**src/rtl/stack_arbiter_if.sv**
```systemverilog
// Client/engine-facing bundle of the stack arbiter: two requesters plus the stack engine command/status.
interface stack_arbiter_if #(
   parameter int unsigned DW = 8
);
   logic          req_a;
   logic          op_a;
   logic [DW-1:0] wdata_a;
   logic          ack_a;
   logic [DW-1:0] rdata_a;
   logic          err_a;

   logic          req_b;
   logic          op_b;
   logic [DW-1:0] wdata_b;
   logic          ack_b;
   logic [DW-1:0] rdata_b;
   logic          err_b;

   logic          stk_push;
   logic          stk_pop;
   logic [DW-1:0] stk_wdata;
   logic [DW-1:0] stk_rdata;
   logic          stk_done;
   logic          stk_empty;
   logic          stk_full;

   logic          busy;
   logic          timeout_flag;

   // Arbiter side
   modport slave (
      input  req_a, op_a, wdata_a, req_b, op_b, wdata_b,
      input  stk_rdata, stk_done, stk_empty, stk_full,
      output ack_a, rdata_a, err_a, ack_b, rdata_b, err_b,
      output stk_push, stk_pop, stk_wdata, busy, timeout_flag
   );

   // Requesters and stack engine side
   modport master (
      output req_a, op_a, wdata_a, req_b, op_b, wdata_b,
      output stk_rdata, stk_done, stk_empty, stk_full,
      input  ack_a, rdata_a, err_a, ack_b, rdata_b, err_b,
      input  stk_push, stk_pop, stk_wdata, busy, timeout_flag
   );
endinterface

```
**src/rtl/stack_arbiter.sv**
```systemverilog
// Round-robin arbiter sharing one LIFO stack engine between requesters A and B,
// with full/empty pre-check, single-cycle command pulses and a completion timeout.
module stack_arbiter #(
   parameter int unsigned DW      = 8,
   parameter int unsigned TIMEOUT = 15
) (
   input logic           clk,
   input logic           rst_n,
   stack_arbiter_if.slave bus
);
   localparam int unsigned CW = 8;

   typedef enum logic [1:0] {S_IDLE, S_ISSUE, S_WAIT, S_RESP} state_t;

   state_t        r_state,   w_state_nx;
   logic          r_gnt_b,   w_gnt_b_nx;
   logic          r_op,      w_op_nx;
   logic          r_rr_b,    w_rr_b_nx;
   logic [CW-1:0] r_cnt,     w_cnt_nx;
   logic          r_ack_a,   w_ack_a_nx;
   logic          r_ack_b,   w_ack_b_nx;
   logic          r_err_a,   w_err_a_nx;
   logic          r_err_b,   w_err_b_nx;
   logic          r_push,    w_push_nx;
   logic          r_pop,     w_pop_nx;
   logic          r_busy,    w_busy_nx;
   logic          r_tflag,   w_tflag_nx;
   logic [DW-1:0] r_rdata_a, w_rdata_a_nx;
   logic [DW-1:0] r_rdata_b, w_rdata_b_nx;
   logic [DW-1:0] r_wdata,   w_wdata_nx;

   // Winner selection: a lone requester wins, a tie goes to the rr pointer
   logic          w_sel_b;
   logic          w_sel_op;
   logic [DW-1:0] w_sel_wdata;
   logic          w_reject;

   assign w_sel_b     = bus.req_b & (~bus.req_a | r_rr_b);
   assign w_sel_op    = w_sel_b ? bus.op_b : bus.op_a;
   assign w_sel_wdata = w_sel_b ? bus.wdata_b : bus.wdata_a;
   assign w_reject    = w_sel_op ? bus.stk_full : bus.stk_empty;

   always_ff @(posedge clk or negedge rst_n) begin
      if (!rst_n) begin
         r_state   <= S_IDLE;
         r_gnt_b   <= 1'b0;
         r_op      <= 1'b0;
         r_rr_b    <= 1'b0;
         r_cnt     <= '0;
         r_ack_a   <= 1'b0;
         r_ack_b   <= 1'b0;
         r_err_a   <= 1'b0;
         r_err_b   <= 1'b0;
         r_push    <= 1'b0;
         r_pop     <= 1'b0;
         r_busy    <= 1'b0;
         r_tflag   <= 1'b0;
         r_rdata_a <= '0;
         r_rdata_b <= '0;
         r_wdata   <= '0;
      end else begin
         r_state   <= w_state_nx;
         r_gnt_b   <= w_gnt_b_nx;
         r_op      <= w_op_nx;
         r_rr_b    <= w_rr_b_nx;
         r_cnt     <= w_cnt_nx;
         r_ack_a   <= w_ack_a_nx;
         r_ack_b   <= w_ack_b_nx;
         r_err_a   <= w_err_a_nx;
         r_err_b   <= w_err_b_nx;
         r_push    <= w_push_nx;
         r_pop     <= w_pop_nx;
         r_busy    <= w_busy_nx;
         r_tflag   <= w_tflag_nx;
         r_rdata_a <= w_rdata_a_nx;
         r_rdata_b <= w_rdata_b_nx;
         r_wdata   <= w_wdata_nx;
      end
   end

   // Next state and next values of every registered output
   always_comb begin
      w_state_nx   = r_state;
      w_gnt_b_nx   = r_gnt_b;
      w_op_nx      = r_op;
      w_rr_b_nx    = r_rr_b;
      w_cnt_nx     = r_cnt;
      w_ack_a_nx   = 1'b0;
      w_ack_b_nx   = 1'b0;
      w_err_a_nx   = 1'b0;
      w_err_b_nx   = 1'b0;
      w_push_nx    = 1'b0;
      w_pop_nx     = 1'b0;
      w_tflag_nx   = r_tflag;
      w_rdata_a_nx = r_rdata_a;
      w_rdata_b_nx = r_rdata_b;
      w_wdata_nx   = r_wdata;

      unique case (r_state)
         S_IDLE: begin
            if (bus.req_a | bus.req_b) begin
               w_gnt_b_nx = w_sel_b;
               w_op_nx    = w_sel_op;
               if (w_reject) begin
                  w_state_nx = S_RESP;
                  w_ack_a_nx = ~w_sel_b;
                  w_ack_b_nx = w_sel_b;
                  w_err_a_nx = ~w_sel_b;
                  w_err_b_nx = w_sel_b;
                  if (!w_sel_op) begin
                     if (w_sel_b) w_rdata_b_nx = '0;
                     else         w_rdata_a_nx = '0;
                  end
               end else begin
                  w_state_nx = S_ISSUE;
                  w_push_nx  = w_sel_op;
                  w_pop_nx   = ~w_sel_op;
                  w_cnt_nx   = '0;
                  if (w_sel_op) w_wdata_nx = w_sel_wdata;
               end
            end
         end
         // Engine completion during the command cycle is not honoured
         S_ISSUE: w_state_nx = S_WAIT;
         S_WAIT: begin
            if (bus.stk_done) begin
               w_state_nx = S_RESP;
               w_ack_a_nx = ~r_gnt_b;
               w_ack_b_nx = r_gnt_b;
               if (!r_op) begin
                  if (r_gnt_b) w_rdata_b_nx = bus.stk_rdata;
                  else         w_rdata_a_nx = bus.stk_rdata;
               end
            end else if (r_cnt == CW'(TIMEOUT - 1)) begin
               w_state_nx = S_RESP;
               w_ack_a_nx = ~r_gnt_b;
               w_ack_b_nx = r_gnt_b;
               w_err_a_nx = ~r_gnt_b;
               w_err_b_nx = r_gnt_b;
               w_tflag_nx = 1'b1;
            end else begin
               w_cnt_nx = r_cnt + CW'(1);
            end
         end
         S_RESP: begin
            w_state_nx = S_IDLE;
            w_rr_b_nx  = ~r_gnt_b;
         end
         default: w_state_nx = S_IDLE;
      endcase

      w_busy_nx = (w_state_nx != S_IDLE);
   end

   assign bus.ack_a        = r_ack_a;
   assign bus.ack_b        = r_ack_b;
   assign bus.err_a        = r_err_a;
   assign bus.err_b        = r_err_b;
   assign bus.rdata_a      = r_rdata_a;
   assign bus.rdata_b      = r_rdata_b;
   assign bus.stk_push     = r_push;
   assign bus.stk_pop      = r_pop;
   assign bus.stk_wdata    = r_wdata;
   assign bus.busy         = r_busy;
   assign bus.timeout_flag = r_tflag;
endmodule

```
**src/flat_wrapper.sv**
```systemverilog
// flat-port wrapper written by rule: the top's interface ports become plain ports
module stack_arbiter_flat 
#(
   parameter int unsigned DW      = 8,
   parameter int unsigned TIMEOUT = 15
)
  (clk, rst_n, bus_req_a, bus_op_a, bus_wdata_a, bus_req_b, bus_op_b, bus_wdata_b, bus_stk_rdata, bus_stk_done, bus_stk_empty, bus_stk_full, bus_ack_a, bus_rdata_a, bus_err_a, bus_ack_b, bus_rdata_b, bus_err_b, bus_stk_push, bus_stk_pop, bus_stk_wdata, bus_busy, bus_timeout_flag);
  stack_arbiter_if #(.DW(DW)) bus_i ();
  input logic clk;
  input logic rst_n;
  input wire logic [$bits(bus_i.req_a)-1:0] bus_req_a;
  input wire logic [$bits(bus_i.op_a)-1:0] bus_op_a;
  input wire logic [$bits(bus_i.wdata_a)-1:0] bus_wdata_a;
  input wire logic [$bits(bus_i.req_b)-1:0] bus_req_b;
  input wire logic [$bits(bus_i.op_b)-1:0] bus_op_b;
  input wire logic [$bits(bus_i.wdata_b)-1:0] bus_wdata_b;
  input wire logic [$bits(bus_i.stk_rdata)-1:0] bus_stk_rdata;
  input wire logic [$bits(bus_i.stk_done)-1:0] bus_stk_done;
  input wire logic [$bits(bus_i.stk_empty)-1:0] bus_stk_empty;
  input wire logic [$bits(bus_i.stk_full)-1:0] bus_stk_full;
  output wire logic [$bits(bus_i.ack_a)-1:0] bus_ack_a;
  output wire logic [$bits(bus_i.rdata_a)-1:0] bus_rdata_a;
  output wire logic [$bits(bus_i.err_a)-1:0] bus_err_a;
  output wire logic [$bits(bus_i.ack_b)-1:0] bus_ack_b;
  output wire logic [$bits(bus_i.rdata_b)-1:0] bus_rdata_b;
  output wire logic [$bits(bus_i.err_b)-1:0] bus_err_b;
  output wire logic [$bits(bus_i.stk_push)-1:0] bus_stk_push;
  output wire logic [$bits(bus_i.stk_pop)-1:0] bus_stk_pop;
  output wire logic [$bits(bus_i.stk_wdata)-1:0] bus_stk_wdata;
  output wire logic [$bits(bus_i.busy)-1:0] bus_busy;
  output wire logic [$bits(bus_i.timeout_flag)-1:0] bus_timeout_flag;
  assign bus_i.req_a = bus_req_a;
  assign bus_i.op_a = bus_op_a;
  assign bus_i.wdata_a = bus_wdata_a;
  assign bus_i.req_b = bus_req_b;
  assign bus_i.op_b = bus_op_b;
  assign bus_i.wdata_b = bus_wdata_b;
  assign bus_i.stk_rdata = bus_stk_rdata;
  assign bus_i.stk_done = bus_stk_done;
  assign bus_i.stk_empty = bus_stk_empty;
  assign bus_i.stk_full = bus_stk_full;
  assign bus_ack_a = bus_i.ack_a;
  assign bus_rdata_a = bus_i.rdata_a;
  assign bus_err_a = bus_i.err_a;
  assign bus_ack_b = bus_i.ack_b;
  assign bus_rdata_b = bus_i.rdata_b;
  assign bus_err_b = bus_i.err_b;
  assign bus_stk_push = bus_i.stk_push;
  assign bus_stk_pop = bus_i.stk_pop;
  assign bus_stk_wdata = bus_i.stk_wdata;
  assign bus_busy = bus_i.busy;
  assign bus_timeout_flag = bus_i.timeout_flag;
  stack_arbiter #(.DW(DW), .TIMEOUT(TIMEOUT)) u_core (.clk(clk), .rst_n(rst_n), .bus(bus_i));
endmodule
```
**config.mk**
```make
export PLATFORM = ihp-sg13g2
export DESIGN_NAME = stack_arbiter_flat
export DESIGN_NICKNAME = d
export VERILOG_FILES = /design/src/rtl/stack_arbiter_if.sv /design/src/rtl/stack_arbiter.sv /design/src/flat_wrapper.sv
export SDC_FILE = /design/constraint.sdc
export NUM_CORES = 1
export LEC_CHECK = 0
export ABC_AREA = 0
export CAP_MARGIN = 20
export CORE_UTILIZATION = 40
export CTS_BUF_LIST = sg13g2_buf_8 sg13g2_buf_16
export DETAILED_ROUTE_END_ITERATION = 7
export DONT_BUFFER_PORTS = 1
export GPL_TIMING_DRIVEN = 0
export HOLD_SLACK_MARGIN = 0.1
export PLACE_DENSITY = 0.66
export SLEW_MARGIN = 20
export SYNTH_ARGS = -nofsm -noshare
export SYNTH_HDL_FRONTEND = slang
export SYNTH_SLANG_ARGS = --single-unit
```
**constraint.sdc**
```tcl
create_clock -name clk -period 1.45 [get_ports clk]
set_input_delay 0.0725 -clock clk [delete_from_list [all_inputs] [get_ports clk]]
set_output_delay 0.0725 -clock clk [all_outputs]
set_load 0.05 [all_outputs]
```
# Yosys cells after proc, flatten, opt, wreduce, memory -nomap -nowiden

Cells that the tools add are included.

Input port bits: 33
Word-level logic and storage cells: 100
Output and inout port bits: 32
Register bits after elaboration: 45

Bitwise gates (word level): 9
Reductions and logical operators: 9
$add $sub $neg: 1
Muxes and demuxes: 49
Equality and inequality tests: 16

Operator list:

| kind                | count |
|---|---|
| $mux 8              | 19 |
| $pmux 8 s2          | 3 |
| $mux 1              | 18 |
| $ne 2x2->1 const B  | 8 |
| $reduce_and 8->1    | 2 |
| $add 8x1->8 const B | 1 |
| $eq 8x4->1 const B  | 1 |
| $mux 2              | 4 |
| $ne 2x1->1 const B  | 4 |
| $pmux 1 s2          | 4 |
| $pmux 2 s4          | 1 |
| $not 1->1           | 6 |
| $reduce_and 5->1    | 1 |
| $eq 2x2->1 const B  | 2 |
| $reduce_and 4->1    | 1 |
| $reduce_bool 2->1   | 2 |
| $reduce_and 3->1    | 1 |
| $eq 2x1->1 const B  | 1 |
| $logic_not 2->1     | 1 |
| $or 1x1->1          | 2 |
| $reduce_and 2->1    | 1 |
| $and 1x1->1         | 1 |

# Logic depth before layout (Yosys ltp)

Word-level depth: 9
Mapped depth: 6
Gate-level depth less buffers: 5

# Least setup slack after synthesis

OpenSTA, ideal clock, no wires.

Path type: register to register
From: reg u_core.r_rr_b
To: reg u_core.r_wdata[0], in the netlist u_core.bus.stk_wdata[0]
Data arrival time: 0.905 ns
Path buffers: 1
Path slack: 0.422 ns
Data required time: 1.327 ns
Cell stages (with the launch flop): 7
Cell sequence: dfrbpq_1 > nand2b_2 > nand2_2 > mux2_2 > and4_1 > buf_8 > mux2_1

Cells in the longest elaborated chain, start to end: 6

Ends and longest elaborated chain:

| element                    | RTL line            | RTL |
|---|---|---|
| from (decl)                | stack_arbiter.sv:18 | `logic r_rr_b, w_rr_b_nx;` |
| from (signal assigned)     | stack_arbiter.sv:65 | `r_rr_b <= w_rr_b_nx;` |
| $or 1x1->1 (*)             | stack_arbiter.sv:38 | `assign w_sel_b = bus.req_b & (~bus.req_a \| r_rr_b);` |
| $and 1x1->1 (*)            | stack_arbiter.sv:38 |  |
| $mux 1                     | stack_arbiter.sv:39 | `assign w_sel_op = w_sel_b ? bus.op_b : bus.op_a;` |
| $mux 1                     | stack_arbiter.sv:41 | `assign w_reject = w_sel_op ? bus.stk_full : bus.stk_empty;` |
| $not 1->1 (no line)        | n/a                 |  |
| $reduce_and 4->1 (no line) | n/a                 |  |
| to (signal assigned)       | stack_arbiter.sv:77 | `r_wdata <= w_wdata_nx;` |
| to (decl)                  | stack_arbiter.sv:30 | `logic [DW-1:0] r_wdata, w_wdata_nx;` |

Every way passes the cells marked *; elsewhere a longest branch is shown, timed or not.
A chain may end at the register's enable or synchronous reset.

# Worst setup path after layout

From: reg u_core.r_rr_b
To: reg u_core.r_wdata[1], in the netlist u_core.bus.stk_wdata[1]

The elaborated chain is that of the path after synthesis.

==> summary.txt <==
STA
  • Fin. Hold Viols: 0
  • Worst-Margin Slew: ~0.29 ns
  • Max-fanout violation count: 1
  • Max_slew headroom: between 80% and 90%
  • Fin. max-slew vios: 0
  • Final setup violation count: 0
  • Fin Hold WS: roughly 0.11 ns
  • RSZ-0062 raised after global routing: no
  • Tmin final: 1.316 ns
  • Period Utilization, post-route: 90.76%
  • Clock skew: 0.002541 ns
  • Fin Setup TNS: 0 ns
  • FMAX: approximately 760 MHz

Die
  • Initial Util: roughly 41%
  • Die outline width: 132.5 um
  • Tap Cells: 0
  • Core Box Area: just over 9000 um2
  • Top Ports: 65
  • Die Span Y: about 130 um
  • Die area: 17550 um2
  • Num rows: 25

Synthesis
  • Mapped Area: between 3000 and 4000 um2
  • Post-synth cell types: 28
  • Syn Nets: roughly 220
  • Avg Inst Size Synth: 20.77 um2
  • Synth warn: 1
  • Synth Instances: 183
  • Synthesized flop and latch total: 45
  • Post-synthesis sequential area ratio: just under 60%

Setup path
  • Slowest cell on the critical path: mux2_1
  • Crit start category: flip-flop
  • Worst Path Required: approximately 1.5 ns
  • Largest delay contributor family on the critical path: multiplexers
  • Worst Path Max Fanout: 8
  • WS Path Type: flip-flop to flip-flop
  • Worst Path Buf+Inv: 2
  • Crit path largest cell delay: about 0.21 ns
  • Critical path, cell by cell: nand2b_2 -> nand2_2 -> mux2_2 -> and4_1 -> buf_8 -> buf_1 -> mux2_1
  • CP Capture Type: flip-flop
  • CP arrival: ~1.4 ns

Drt
  • WL final: approximately 6.7 mm
  • Via count: 1366
  • Drt via density: around 6.7
  • DRT Pass-1 Iters: 4
  • Final ANT Viol Nets: 0
  • WL/cell: 32.72 um
  • DRC: 0
  • DRT iter0 DRCs: between 50 and 60

Placement
  • Final weighted congestion in routability-driven placement: 0.4475
  • Hpwl dp: 4.999 mm
  • # port buffers: 0

Cells and area
  • Multi-input logic area: 1488 um2
  • FF/Latch Area: 2205 um2
  • Diode count: 0
  • Fill cells: 517
  • Final Util: between 40% and 50%
  • Area delta synth->final: 10.12%
  • Final #Nets: about 240
  • Share of post-route cells with drive strength above 1: under 10%

Clock tree
  • CTS tree: built
  • Root buffer cell: buf_8
  • Post-CTS sizing: 0
  • CTS Buffer Depth: 2
  • H-tree depth: 3
  • TritonCTS Sinks: 45
  • Clk slew on worst S/H paths: 0.03 ns
  • Worst skew pair latency: around 0.17 ns
  • TritonCTS buffer count: 9

Power and ir drop
  • Peak supply drop: slightly above 5 mV
  • Leakage Power: between 300 and 400 nW
  • Power density cells: 1125 nW/um2

Global routing
  • Vias in the first global route: about 1400
  • Global-route wire length before repair: about 10 mm
  • Initial antenna violation count: 0
  • Grt total ovfl: 0
  • Maximum number of pins on one net before global-route repair: 46
  • GRT Overall Usage: 5.539%

Run
  • Max-Cap Viols: 0

Hold path
  • Worst min path class: input port to flip-flop

Status
  • Status: complete, but fails checks
  • Failing checks: max-fanout violations
## cell families (layout without fill, tap and decap cells)
family	count (synthesis)	after routing	share of synthesized area [%]
muxes	35	35	16.75
AOI/OAI and AO/OA	30	30	7.920
and+or+nand+nor	56	56	14.08
DFF	45	45	58.00
buffers and inverters	16	38	2.864
xor gates and xnor gates	1	1	0.3819
## worst paths after layout
kind                                                 from                                  end  slack [ns]  cells past startpoint
worst max register to register  u_core.r_rr_b$_DFFE_PN0P_  u_core.bus.stk_wdata[1]$_DFFE_PN0P_        0.13                      7
min in group asynchronous                           rst_n          u_core.r_cnt[6]$_DFFE_PN0P_        0.12                      1
worst min-delay path                     bus_stk_rdata[5]    u_core.bus.rdata_a[5]$_DFFE_PN0P_        0.11                      2
worst max-delay path            u_core.r_rr_b$_DFFE_PN0P_  u_core.bus.stk_wdata[1]$_DFFE_PN0P_        0.13                      7
worst min register to register  u_core.r_rr_b$_DFFE_PN0P_            u_core.r_rr_b$_DFFE_PN0P_        0.30                      2
max in group asynchronous                           rst_n  u_core.bus.stk_wdata[2]$_DFFE_PN0P_        1.29                      1
## per-layer routing
metal	up-vias	wire, um	track usage, %
Metal5	-	0	0
Metal2	631	3719	14.45
Metal4	0	31	0
Metal1	723	-	-
Metal3	12	2955	8.458
## flip-flops by register name (all words and copies together), names as in the netlist, 2 cells and up
| name | flops |
|---|---|
| u_core.bus.rdata_a | 8 |
| u_core.bus.rdata_b | 8 |
| u_core.bus.stk_wdata | 8 |
| u_core.r_cnt | 8 |
| u_core.r_state | 2 |
## cells in the final DEF, fill, tap and decap left out, types with 2 or more instances in the layout
cell type      Yosys  final
a21oi_2            3      3
buf_8              1     10
nor2_1             3      3
nor2b_1            4      4
nand2_1           13     13
inv_1             13     16
dlygate4sd3_1      0      5
nand4_1            5      5
nand3_1            2      2
nand2b_1           5      5
a22oi_1            4      4
buf_1              2      6
o21ai_1           13     13
and4_1             3      3
or2_1              3      3
dfrbpq_1          45     45
a21oi_1            9      9
nor2_2             2      2
and2_1            10     10
mux2_1            34     34
## cell usage after synthesis
master	n	area share, %
a21oi_2	3	1.1
a221oi_1	1	0.38
and2_1	10	2.4
nand2b_1	5	1.2
dfrbpq_1	45	58
nand2_1	13	2.5
nor4_1	1	0.29
xnor2_1	1	0.38
a21oi_1	9	2.1
nand2_2	1	0.29
nor2_2	2	0.57
nand2b_2	1	0.38
or4_1	1	0.38
nor3_1	1	0.24
nor4_2	1	0.57
or2_1	3	0.72
and4_1	3	1.1
nor2b_1	4	0.95
mux2_2	1	0.53
a22oi_1	4	1.1
nand3_1	2	0.48
mux2_1	34	16
inv_1	13	1.9
buf_8	1	0.62
buf_1	2	0.38
nor2_1	3	0.57
nand4_1	5	1.4
o21ai_1	13	3.1
## through the flow
step / cells / worst slack (ns) / area [um2] / total power [mW]
floorplan: 183 / 0.4219 / 3801 / 3.702
global placement: 183 / 0.3264 / 3801 / 3.904
detailed placement: 187 / 0.1164 / 3830 / 3.944
CTS: 204 / 0.1155 / 4140 / 4.728
global route: 205 / 0.02715 / 4186 / 4.947
finish: 205 / 0.1339 / 4186 / 4.709
## report_power, final
part,switching (mW),total (mW),internal [mW]
logic,0.381,0.801,0.420
clock network,0.302,0.764,0.462
registers,0.779,3.14,2.36
total,1.46,4.71,3.25
## worst register-to-register path, stage by stage, from the launching register on
cell	delay (ns)
dfrbpq_1	0.19
nand2b_2	0.11
nand2_2	0.07
mux2_2	0.17
and4_1	0.18
buf_8	0.08
buf_1	0.19
mux2_1	0.21
## final cells by class
class / instances / share of cell area (%)
plain buffers: 3 / 0.9103
flip-flops and latches: 45 / 52.67
multi-input cells: 122 / 35.54
clock inverters: 3 / 0.3901
inverters: 13 / 1.691
repair buffers: 10 / 3.728
clock buffers: 9 / 5.072
## what timing repair did
action / 4_1_cts / 5_1_grt
setup buffers: 0 / 0
hold buffers: 5 / 1
hold endpoints to repair: 52 / 45
No activity file was read; power rests on OpenSTA's default activity.
